## src/rtl/alu_pkg.sv

```systemverilog
// Shared ALU definitions: control codes, NZCV bit positions
// and the writeback sequencer state encoding.
package alu_pkg;

  localparam logic [2:0] ALU_ADD  = 3'b000;
  localparam logic [2:0] ALU_SUB  = 3'b001;
  localparam logic [2:0] ALU_AND  = 3'b010;
  localparam logic [2:0] ALU_ORR  = 3'b011;
  localparam logic [2:0] ALU_DIV  = 3'b100;
  localparam logic [2:0] ALU_UMUL = 3'b101;
  localparam logic [2:0] ALU_SMUL = 3'b110;
  localparam logic [2:0] ALU_MUL  = 3'b111;

  localparam int FLAG_N = 3;
  localparam int FLAG_Z = 2;
  localparam int FLAG_C = 1;
  localparam int FLAG_V = 0;

  typedef enum logic [1:0] {
    IDLE,
    WB_LO,
    WB_HI
  } wb_state_e;

endpackage

```

## src/rtl/alu_writeback.sv

```systemverilog
// ALU result latch, NZCV flag register and one/two-beat
// register-file writeback sequencer.
module alu_writeback
  import alu_pkg::*;
#(
  parameter int WIDTH = 32,
  parameter int RADDR = 4
) (
  input  logic             clk,
  input  logic             reset,
  input  logic             cap_valid,
  output logic             cap_ready,
  input  logic [2:0]       alu_control,
  input  logic [WIDTH-1:0] alu_result,
  input  logic [WIDTH-1:0] alu_result_hi,
  input  logic [3:0]       alu_flags,
  input  logic [1:0]       flag_write,
  input  logic             reg_write,
  input  logic [RADDR-1:0] rd_lo,
  input  logic [RADDR-1:0] rd_hi,
  output logic [WIDTH-1:0] alu_out,
  output logic [3:0]       flags,
  output logic             wb_valid,
  input  logic             wb_ready,
  output logic [RADDR-1:0] wb_addr,
  output logic [WIDTH-1:0] wb_data,
  output logic             busy
);

  wb_state_e        state_q, state_d;
  logic [WIDTH-1:0] alu_out_q, alu_out_d;
  logic [WIDTH-1:0] hi_q, hi_d;
  logic [RADDR-1:0] rd_lo_q, rd_lo_d;
  logic [RADDR-1:0] rd_hi_q, rd_hi_d;
  logic             is_long_q, is_long_d;
  logic [3:0]       flags_q, flags_d;
  logic             wb_valid_q, wb_valid_d;
  logic [RADDR-1:0] wb_addr_q, wb_addr_d;
  logic [WIDTH-1:0] wb_data_q, wb_data_d;

  logic final_beat;
  logic cap;
  logic cap_long;

  assign final_beat = (state_q == WB_HI) ||
                      (state_q == WB_LO && !is_long_q);
  assign cap_ready  = (state_q == IDLE) ||
                      (final_beat && wb_ready);
  assign cap        = cap_valid && cap_ready;
  assign cap_long   = (alu_control == ALU_UMUL) ||
                      (alu_control == ALU_SMUL);

  // Long multiplies derive N,Z from the full 2*WIDTH product
  always_comb begin
    flags_d = flags_q;
    if (cap) begin
      if (cap_long) begin
        if (flag_write[1]) begin
          flags_d[FLAG_N] = alu_result_hi[WIDTH-1];
          flags_d[FLAG_Z] = (alu_result_hi == '0) &&
                            (alu_result == '0);
        end
      end else begin
        if (flag_write[1]) begin
          flags_d[FLAG_N] = alu_flags[FLAG_N];
          flags_d[FLAG_Z] = alu_flags[FLAG_Z];
        end
        if (flag_write[0]) begin
          flags_d[FLAG_C] = alu_flags[FLAG_C];
          flags_d[FLAG_V] = alu_flags[FLAG_V];
        end
      end
    end
  end

  always_comb begin
    state_d   = state_q;
    alu_out_d = alu_out_q;
    hi_d      = hi_q;
    rd_lo_d   = rd_lo_q;
    rd_hi_d   = rd_hi_q;
    is_long_d = is_long_q;
    wb_addr_d = wb_addr_q;
    wb_data_d = wb_data_q;

    unique case (state_q)
      IDLE:    state_d = IDLE;
      WB_LO:   if (wb_ready) state_d = is_long_q ? WB_HI : IDLE;
      WB_HI:   if (wb_ready) state_d = IDLE;
      default: state_d = IDLE;
    endcase

    if (cap) begin
      alu_out_d = alu_result;
      hi_d      = alu_result_hi;
      rd_lo_d   = rd_lo;
      rd_hi_d   = rd_hi;
      is_long_d = cap_long;
      state_d   = reg_write ? WB_LO : IDLE;
    end

    // Beat outputs follow the next state so they are registered
    unique case (state_d)
      WB_LO: begin
        wb_addr_d = rd_lo_d;
        wb_data_d = alu_out_d;
      end
      WB_HI: begin
        wb_addr_d = rd_hi_d;
        wb_data_d = hi_d;
      end
      default: ;
    endcase

    wb_valid_d = (state_d != IDLE);
  end

  always_ff @(posedge clk or negedge reset) begin
    if (!reset) begin
      state_q    <= IDLE;
      alu_out_q  <= '0;
      hi_q       <= '0;
      rd_lo_q    <= '0;
      rd_hi_q    <= '0;
      is_long_q  <= 1'b0;
      flags_q    <= '0;
      wb_valid_q <= 1'b0;
      wb_addr_q  <= '0;
      wb_data_q  <= '0;
    end else begin
      state_q    <= state_d;
      alu_out_q  <= alu_out_d;
      hi_q       <= hi_d;
      rd_lo_q    <= rd_lo_d;
      rd_hi_q    <= rd_hi_d;
      is_long_q  <= is_long_d;
      flags_q    <= flags_d;
      wb_valid_q <= wb_valid_d;
      wb_addr_q  <= wb_addr_d;
      wb_data_q  <= wb_data_d;
    end
  end

  assign alu_out  = alu_out_q;
  assign flags    = flags_q;
  assign wb_valid = wb_valid_q;
  assign wb_addr  = wb_addr_q;
  assign wb_data  = wb_data_q;
  assign busy     = (state_q != IDLE);

endmodule

```

## config.mk

```make
export PLATFORM = ihp-sg13g2
export DESIGN_NAME = alu_writeback
export DESIGN_NICKNAME = d
export VERILOG_FILES = /design/src/rtl/alu_pkg.sv /design/src/rtl/alu_writeback.sv
export SDC_FILE = /design/constraint.sdc
export NUM_CORES = 1
export LEC_CHECK = 0
export ABC_AREA = 1
export BUFFER_PORTS_ARGS = -buffer_cell sg13g2_buf_2
export CAP_MARGIN = 40
export CORE_UTILIZATION = 46
export CTS_CLUSTER_DIAMETER = 80
export DETAILED_ROUTE_END_ITERATION = 8
export HOLD_SLACK_MARGIN = 0.03
export PLACE_DENSITY_LB_ADDON = 0.25
export SLEW_MARGIN = 20
export SYNTH_ARGS = -nofsm -noshare
export SYNTH_HDL_FRONTEND = slang
export SYNTH_SLANG_ARGS = --single-unit
```

## constraint.sdc

```tcl
create_clock -name clk -period 1 [get_ports clk]
set_input_delay 0.1 -clock clk [delete_from_list [all_inputs] [get_ports clk]]
set_output_delay 0.1 -clock clk [all_outputs]
set_load 0.1 [all_outputs]
```

==> results.sh, run 1 <==
export IMPL_finalSetupViolations=113
export IMPL_power_leakage_uw=0.5564
export IMPL_grt_pass1_vias=6208
export IMPL_num_io_pins=161
export IMPL_violations="fanout limit, setup timing"
export IMPL_numCtsBuffers=49
export IMPL_grt_pass1_wl_mm=42.03
export IMPL_tapCellCount=0
export IMPL_synth_nets=884
export IMPL_dieArea_mm2=0.03571
export IMPL_hold_violations=0
export IMPL_hpwl_mm=19.24
export IMPL_period_minus_slack_ps=1220
export IMPL_grt_max_degree=17
export IMPL_synth_area_leaders="dfrbpq_1, nand2_1, nor2_1"
export IMPL_rr_worst_depth=12
export IMPL_postRouteAntennaNets=0
export IMPL_cp_arrival_ps=1470
export IMPL_crit_required_ps=1250
export IMPL_skew_ps=3.887
export IMPL_clkLatencyLatePin_ps=360
export IMPL_min_path_type="input pin to flip-flop"
export IMPL_fmax_mhz=819.6
export IMPL_antenna_found_initial=0
export IMPL_grtUsageTotal_pct=10.29
export IMPL_final_cell_mix="buf_2, inv_1, dfrbpq_1"
export IMPL_design_core_area_mm2=0.02322
export IMPL_crit_path_max_fanout=8
export IMPL_layout_commonest_cell="buf_2"
export IMPL_syn_area_mm2=0.01091
export IMPL_gp_congestion=0.5320
export IMPL_die_h_um=189.0
export IMPL_portBuffers=160
export IMPL_ys_ff_latch=116
export IMPL_cts_sink_count=116
export IMPL_rsz0062_at_grt="yes"
export IMPL_slew_violations=0
export IMPL_r2r_start="state_q[0]"
export IMPL_firstDrtPassIters=5
export IMPL_via_count=5922
export IMPL_fin_nets=1255
export IMPL_status="finished with violations"
export IMPL_die_width_um=189.0
export IMPL_maxCapViolations=0
export IMPL_cts_tree="built"
export IMPL_power_density_mw_per_mm2=1586
export IMPL_hp_start="rd_hi[3]"
export IMPL_syn2layout_area_growth_pct=57.99
export IMPL_drive_gt1_share_pct=42.41
export IMPL_avgSynthCellArea_um2=13.67
export IMPL_regToRegSetupSlack_ps=-220
export IMPL_clk_pin_slew_worst_paths_ps=20
export IMPL_synth_warnings=1
export IMPL_setup_tns_ps=-17670
export IMPL_synthCells=798
export IMPL_hold_depth=6
export IMPL_power_uw=27320
export IMPL_path_class="flip-flop to flip-flop"
export IMPL_synth_top_cell_area_share_pct=52.10
export IMPL_start_util_pct=46.96
export IMPL_worst_slew_pin_transition_ps=238.0
export IMPL_irDropWorstVdd_mv=16.73
export IMPL_critical_path_endpoint_type="flip-flop"
export IMPL_wl_per_cell_um=23.66
export IMPL_cts_max_level=5
export IMPL_startpoint_type="flip-flop"
export IMPL_drv_fanout=1
export IMPL_synth_distinct_cells=19
export IMPL_placed_area_mm2=0.01371
export IMPL_r2r_end="wb_data[27]"
export IMPL_antenna_diode_count=0
export IMPL_worst_slack_ps=-220.1
export IMPL_totalWireLength_mm=27.89
export IMPL_fp_row_count=40
export IMPL_routed_via_density=5.023
export IMPL_ctsLongestPathBuffers=3
export IMPL_final_area_mm2=0.01723
export IMPL_cts_root_buf="buf_8"
export IMPL_slew_headroom_pct=90.51
export IMPL_period_share_pct=122.0
export IMPL_grt_ovfl_total=0
export IMPL_hold_end="rd_hi_q[3]"
export IMPL_drt_iter0_markers=341
export IMPL_drc=0
export IMPL_ys_seq_area_share_pct=52.10
export IMPL_synth_largest_area_cell="dfrbpq_1"
## what timing repair did
action	4_1_cts	5_1_grt
hold buffers	8	0
hold endpoints to repair	6	0
gates resized for setup	155	126
pin swaps	55	66
setup endpoints to repair	114	117
setup buffers	23	10
## worst max-delay path: stages (launching register included)
cell and delay (ps):
dfrbpq_2 190, nor2_2 80, nor2_2 50, nor2_2 130, nand2_2 110, buf_2 100
buf_8 90, buf_8 80, nand2b_1 50, nand2_2 60, nor2_2 70, nor2_1 50
nand2_1 30
## where the power goes
group	total [µW]	switching, µW	internal, µW
clock network	6640	1870	4770
logic	11500	7390	4110
registers	9190	556	8630
total	27300	9810	17500
## cells in the mapped netlist (all sizes together)
cell type / number
a22oi: 1
nand2b: 73
nor3: 4
nor2b: 1
o21ai: 4
inv: 154
nor2: 153
nand2: 178
buf: 36
dfrbpq: 116
a21oi: 5
nand3: 73
## metal layers
layer | up-vias | wire length, µm | global-route usage [%]
Metal4 | 2 | 700 | 0
Metal5 | - | 23 | 0
Metal3 | 127 | 11470 | 15.62
Metal1 | 3196 | - | -
Metal2 | 2597 | 15700 | 26.79
## per-stage QoR
step                setup slack (ps)  utilization [%]  instances  hold WS, ps
finish                        -220.1            74.20       1179        58.24
global route                  -293.8            74.20       1179        57.91
CTS                           -180.3            72.01       1181        46.97
detailed placement            -192.2            59.05       1092        277.2
global placement              -161.5            59.05       1092        278.0
floorplan                      1.108                -        798        197.0
## state kept, by name (all words and copies together), names as in the netlist
signal / cells
rd_lo_q: 4
wb_addr: 4
state_q: 2
wb_valid: 1
flags: 4
is_long_q: 1
alu_out: 32
wb_data: 32
hi_q: 32
rd_hi_q: 4
## how the worst max path moves through the flow
stage / start / endpoint / cells after the start
final: state_q[0] / wb_data[27] / 12
after global routing: state_q[0] / wb_data[27] / 12
after CTS: state_q[1] / cap_ready / 6
after detailed placement: state_q[1] / wb_data[27] / 11
after global placement: state_q[1] / wb_data[8] / 11
after floorplan: state_q[1] / wb_data[23] / 11
## layout make-up
class	instances	area, µm²
clock inverters	12	65.32
repair buffers	356	4540
fillers	1009	5993
flip-flops and latches	116	5686
multi-input cells	492	4563
inverters	154	872.7
clock buffers	49	1504
## cells by family after synthesis
logic type,count (synthesis),share of synthesized area (%)
buf+inv,190,12.16
simple gates,482,34.89
flops,116,52.10
compound gates,10,0.8481
(Power assumes the default switching activity.)
==> run 2, diff against run 1 <==
Settings changed: ABC_AREA 1 to unset.
==> results.sh, run 2 <==
export IMPL_antenna_found_initial=0
export IMPL_start_util_pct=47.48
export IMPL_violations="fanout limit, setup timing"
export IMPL_antenna_diode_count=0
export IMPL_firstDrtPassIters=5
export IMPL_postRouteAntennaNets=0
export IMPL_holdWs_ps=36.05
export IMPL_final_cell_mix="buf_2, dfrbpq_1, inv_1"
export IMPL_grt_pass1_wl_mm=44.28
export IMPL_yosys_cell_count_top_type="dfrbpq_1"
export IMPL_critical_path_endpoint_type="flip-flop"
export IMPL_design_core_area_mm2=0.02222
export IMPL_syn2layout_area_growth_pct=55.50
export IMPL_period_minus_slack_ps=1185
export IMPL_layout_commonest_cell="buf_2"
export IMPL_grt_max_degree=17
export IMPL_maxCapViolations=0
export IMPL_skew_ps=4.689
export IMPL_portBuffers=160
export IMPL_drv_fanout=1
export IMPL_grt_pass1_vias=6309
export IMPL_rr_worst_depth=7
export IMPL_die_width_um=186.4
export IMPL_status="finished with violations"
export IMPL_routed_via_density=6.082
export IMPL_power_leakage_uw=0.5408
export IMPL_drive_gt1_share_pct=34.49
export IMPL_ys_ff_latch=116
export IMPL_tapCellCount=0
export IMPL_power_density_mw_per_mm2=1287
export IMPL_numCtsBuffers=49
export IMPL_final_area_mm2=0.01640
export IMPL_cts_tree="built"
export IMPL_synth_area_leaders="dfrbpq_1, a221oi_1, and3_1"
export IMPL_avgSynthCellArea_um2=17.04
export IMPL_finalSetupViolations=100
export IMPL_fmax_mhz=843.8
export IMPL_drc=0
export IMPL_finalNonFillerCells=1012
export IMPL_synth_largest_area_cell="dfrbpq_1"
export IMPL_worst_slew_pin_transition_ps=281.2
export IMPL_synth_warnings=1
export IMPL_slew_headroom_pct=88.78
export IMPL_fin_util_pct=73.83
export IMPL_synth_distinct_cells=26
export IMPL_placed_area_mm2=0.01355
export IMPL_clkLatencyLatePin_ps=370
export IMPL_synthCells=619
export IMPL_worst_slack_ps=-185.1
export IMPL_path_class="flip-flop to flip-flop"
export IMPL_syn_area_mm2=0.01055
export IMPL_hold_violations=0
export IMPL_ctsLongestPathBuffers=3
export IMPL_hpwl_mm=21.26
export IMPL_drt_iter0_markers=465
export IMPL_wl_per_cell_um=29.30
export IMPL_cp_arrival_ps=1410
export IMPL_synth_nets=705
export IMPL_startpoint_type="flip-flop"
export IMPL_dpl_cell_count=889
export IMPL_period_share_pct=118.5
export IMPL_ys_flop_type="dfrbpq_1"
export IMPL_min_path_type="input pin to flip-flop"
export IMPL_totalWireLength_mm=29.65
export IMPL_slew_violations=0
export IMPL_via_count=6155
export IMPL_grtUsageTotal_pct=11.27
export IMPL_yosys_top_cells_count="dfrbpq_1, inv_1, o21ai_1, nand2_1"
export IMPL_ys_seq_area_share_pct=53.88
export IMPL_cts_max_level=5
export IMPL_cts_root_buf="buf_8"
export IMPL_crit_required_ps=1220
export IMPL_rsz0062_at_grt="yes"
export IMPL_hold_depth=3
export IMPL_irDropWorstVdd_mv=36.53
export IMPL_setup_tns_ps=-9828
export IMPL_dieArea_mm2=0.03476
export IMPL_grt_ovfl_total=0
export IMPL_fp_row_count=39
export IMPL_gp_congestion=0.5462
export IMPL_clk_pin_slew_worst_paths_ps=20
export IMPL_num_io_pins=161
export IMPL_cts_sink_count=116
export IMPL_crit_path_max_fanout=6
export IMPL_synth_top_cell_area_share_pct=53.88
export IMPL_fin_nets=1088
export IMPL_die_h_um=186.4
run 2: changes by cell type after synthesis, sizes merged, moves of 35 or more:
cell,change
nand2b,-72
a22oi,+35
nand2,-136
a21o,+35
and3,+36
nand3,-71
nor2,-148
o21ai,+39
inv,-80
and2,+37
run 2: area by class of cell:
type	instances	area (µm²)
Fill cell	904	5815
Sequential cell	116	5686
Timing Repair Buffer	388	4661
Multi-Input combinational cell	373	4072
Clock buffer	49	1504
Inverter	74	415.5
Clock inverter	12	65.32
run 2: layer usage:
layer   track usage [%]  vias up  wire (µm)  part of all wire, %
Metal5                0        -         35                 0.12
Metal4           0.5407        2       1512                  5.1
Metal3            16.90      241      12500                   42
Metal2            28.94     2886      15600                   53
Metal1                -     3026          -                    -
run 2: per-stage QoR:
stage	worst slack (ps)	power (µW)
after floorplan	-159.2	12220
after global placement	-209.2	13870
after detailed placement	-204.5	13960
after CTS	-190.0	20900
after global routing	-244.6	21750
final	-185.1	21110
run 2: cells by family (layout without fill, tap and decap cells):
kind of cell	after synthesis	count (layout)	synth area share, %
XOR/XNOR	1	1	0.1376
flip-flops	116	116	53.88
buffers and inverters	130	523	9.048
multiplexers	6	6	1.032
AND/OR/NAND/NOR	181	181	16.41
AO/OA/AOI/OAI	185	185	19.49
run 2: power breakdown:
group          internal [µW]  total (µW)  switching (µW)
sequential              7740        8100             369
clock                   4770        6690            1920
combinational           1940        6310            4360
run 2: worst paths after layout:
check	startpoint	end	slack (ps)
max	state_q[1]	is_long_q	-190
min	alu_result_hi[15]	hi_q[15]	40
max reg2reg	state_q[1]	is_long_q	-190
min reg2reg	flags[0]	flags[0]	320
max in group asynchronous	reset	hi_q[13]	590
min in group asynchronous	reset	hi_q[26]	100
run 2: worst max-delay path: stages, from the launching register on:
cell and delay, ps:
dfrbpq_2 190, o21ai_1 110, a21o_2 170, buf_2 120, buf_4 120, nand2_2 110
buf_1 100, o21ai_1 120
run 2: timing repair:
item	in CTS	in global routing
resized for setup	21	36
endpoints found under the setup margin	81	116
setup buffers	8	7
endpoints found under the hold margin	50	0
hold buffers	48	0
pin swaps	12	36
==> run 3, diff against run 2 <==
Settings changed: CORE_ASPECT_RATIO set to 1.25, MAX_ROUTING_LAYER set to Metal4.
==> results.sh, run 3 (synthesis results as in run 2) <==
export IMPL_cp_cell_sequence="o21ai_1 -> a21o_2 -> buf_8 -> buf_16 -> buf_16 -> buf_16 -> buf_16"
export IMPL_antenna_diode_count=0
export IMPL_fin_util_pct=74.77
export IMPL_clk_pin_slew_worst_paths_ps=20
export IMPL_period_minus_slack_ps=1292
export IMPL_crit_required_ps=900
export IMPL_min_path_type="input pin to flip-flop"
export IMPL_die_width_um=170.4
export IMPL_portBuffers=160
export IMPL_antenna_found_initial=0
export IMPL_totalWireLength_mm=30.79
export IMPL_worst_slew_pin_transition_ps=389.3
export IMPL_tapCellCount=0
export IMPL_via_count=6344
export IMPL_final_area_mm2=0.01677
export IMPL_crit_path_max_fanout=3
export IMPL_irDropWorstVdd_mv=23.57
export IMPL_status="finished with violations"
export IMPL_hpwl_mm=22.13
export IMPL_grt_max_degree=17
export IMPL_dieArea_mm2=0.03482
export IMPL_period_share_pct=129.2
export IMPL_hold_violations=0
export IMPL_drv_fanout=1
export IMPL_grtUsageTotal_pct=16.05
export IMPL_start_util_pct=47.02
export IMPL_postRouteAntennaNets=0
export IMPL_finalSetupViolations=116
export IMPL_firstDrtPassIters=5
export IMPL_cts_sink_count=116
export IMPL_slew_violations=0
export IMPL_drt_iter0_markers=515
export IMPL_cts_root_buf="buf_8"
export IMPL_critical_path_endpoint_type="primary output"
export IMPL_num_io_pins=161
export IMPL_cpMostUsedCell="buf_16"
export IMPL_violations="fanout limit, setup timing"
export IMPL_worst_slack_ps=-291.8
export IMPL_grt_pass1_wl_mm=46.19
export IMPL_power_leakage_uw=0.5376
export IMPL_path_class="flip-flop to primary output"
export IMPL_die_h_um=204.3
export IMPL_maxCapViolations=0
export IMPL_grt_pass1_vias=6486
export IMPL_layout_commonest_cell="buf_2"
export IMPL_syn2layout_area_growth_pct=59.00
export IMPL_cts_max_level=5
export IMPL_slowest_delay_ps=190
export IMPL_drive_gt1_share_pct=35.49
export IMPL_critPathSlowestCell="dfrbpq_2"
export IMPL_fin_nets=1110
export IMPL_wl_per_cell_um=29.78
export IMPL_skew_ps=8.005
export IMPL_gp_congestion=0.7264
export IMPL_startpoint_type="flip-flop"
export IMPL_slew_headroom_pct=84.47
export IMPL_rsz0062_at_grt="yes"
export IMPL_drc=0
export IMPL_numCtsBuffers=49
export IMPL_final_cell_mix="buf_2, dfrbpq_1, buf_1"
export IMPL_cts_tree="built"
export IMPL_ctsLongestPathBuffers=3
export IMPL_placed_area_mm2=0.01392
export IMPL_fp_row_count=44
export IMPL_clkLatencyLatePin_ps=370
export IMPL_fmax_mhz=774.1
export IMPL_design_core_area_mm2=0.02243
export IMPL_grt_ovfl_total=0
export IMPL_cp_arrival_ps=1190
export IMPL_routed_via_density=6.135
export IMPL_power_density_mw_per_mm2=1273
==> run 3: cell types whose count changed in the layout (fill, tap and decap cells not counted), sizes merged <==
| cell | before | now |
|---|---|---|
| dlygate4sd3 | 48 | 31 |
| buf | 389 | 428 |
==> run 3: metrics by stage <==
step | hold WS (ps) | cells | setup WS, ps | setup TNS, ps | total power [µW]
floorplan | 197.0 | 619 | -159.2 | -7232 | 12220
global placement | 295.9 | 921 | -292.9 | -4767 | 13990
detailed placement | 296.9 | 921 | -371.7 | -6021 | 14090
CTS | 30.28 | 1022 | -306.7 | -10650 | 21140
global route | 34.03 | 1034 | -348.1 | -25470 | 21970
finish | 40.03 | 1034 | -291.8 | -20160 | 21350
==> run 3: worst paths after layout <==
check                               startpoint          end  slack, ps  depth (start not counted)
min in group asynchronous                reset   rd_hi_q[0]        100                          2
worst min-delay path            alu_result[14]  alu_out[14]         40                          3
worst max-delay path                state_q[1]    cap_ready       -290                          7
worst min register to register      rd_lo_q[3]   rd_lo_q[3]        320                          2
max in group asynchronous                reset   rd_lo_q[1]        610                          3
worst max register to register      state_q[1]     flags[0]       -290                          8
==> run 3: cell type report <==
cell class	count	area, µm²
Fill cell	905	5661
Clock inverter	12	65.32
Sequential cell	116	5688
Inverter	74	415.5
Multi-Input combinational cell	373	4104
Clock buffer	49	1504
Timing Repair Buffer	410	4995
==> run 3: where the power goes <==
| group | internal [µW] | total [µW] | switching [µW] |
|---|---|---|---|
| registers | 7740 | 8140 | 400 |
| logic | 2100 | 6540 | 4440 |
| clock network | 4770 | 6680 | 1910 |
| total | 14600 | 21400 | 6750 |
==> run 3: timing repair <==
| action | CTS | global route |
|---|---|---|
| hold buffers | 30 | 1 |
| hold endpoints to repair | 30 | 1 |
| setup endpoints to repair | 89 | 113 |
| setup buffers | 11 | 11 |
| resized for setup | 51 | 28 |
| pin swaps | 30 | 55 |
| cloned | 0 | 0 |
==> run 3: layer usage <==
metal	part of all wire, %	up-vias	GRT usage, %	wire length [µm]
Metal1	-	3084	-	-
Metal2	54	2995	30.36	16610
Metal3	41	265	16.84	12520
Metal4	5.4	0	0.7325	1666
Metal5	0	-	-	0
==> run 3: critical path, delay by kind of cell (launching register included) <==
kind / cells / cell delay [ps]
DFF: 1 / 190
AOI/OAI and AO/OA: 2 / 290
buffers and inverters: 5 / 350
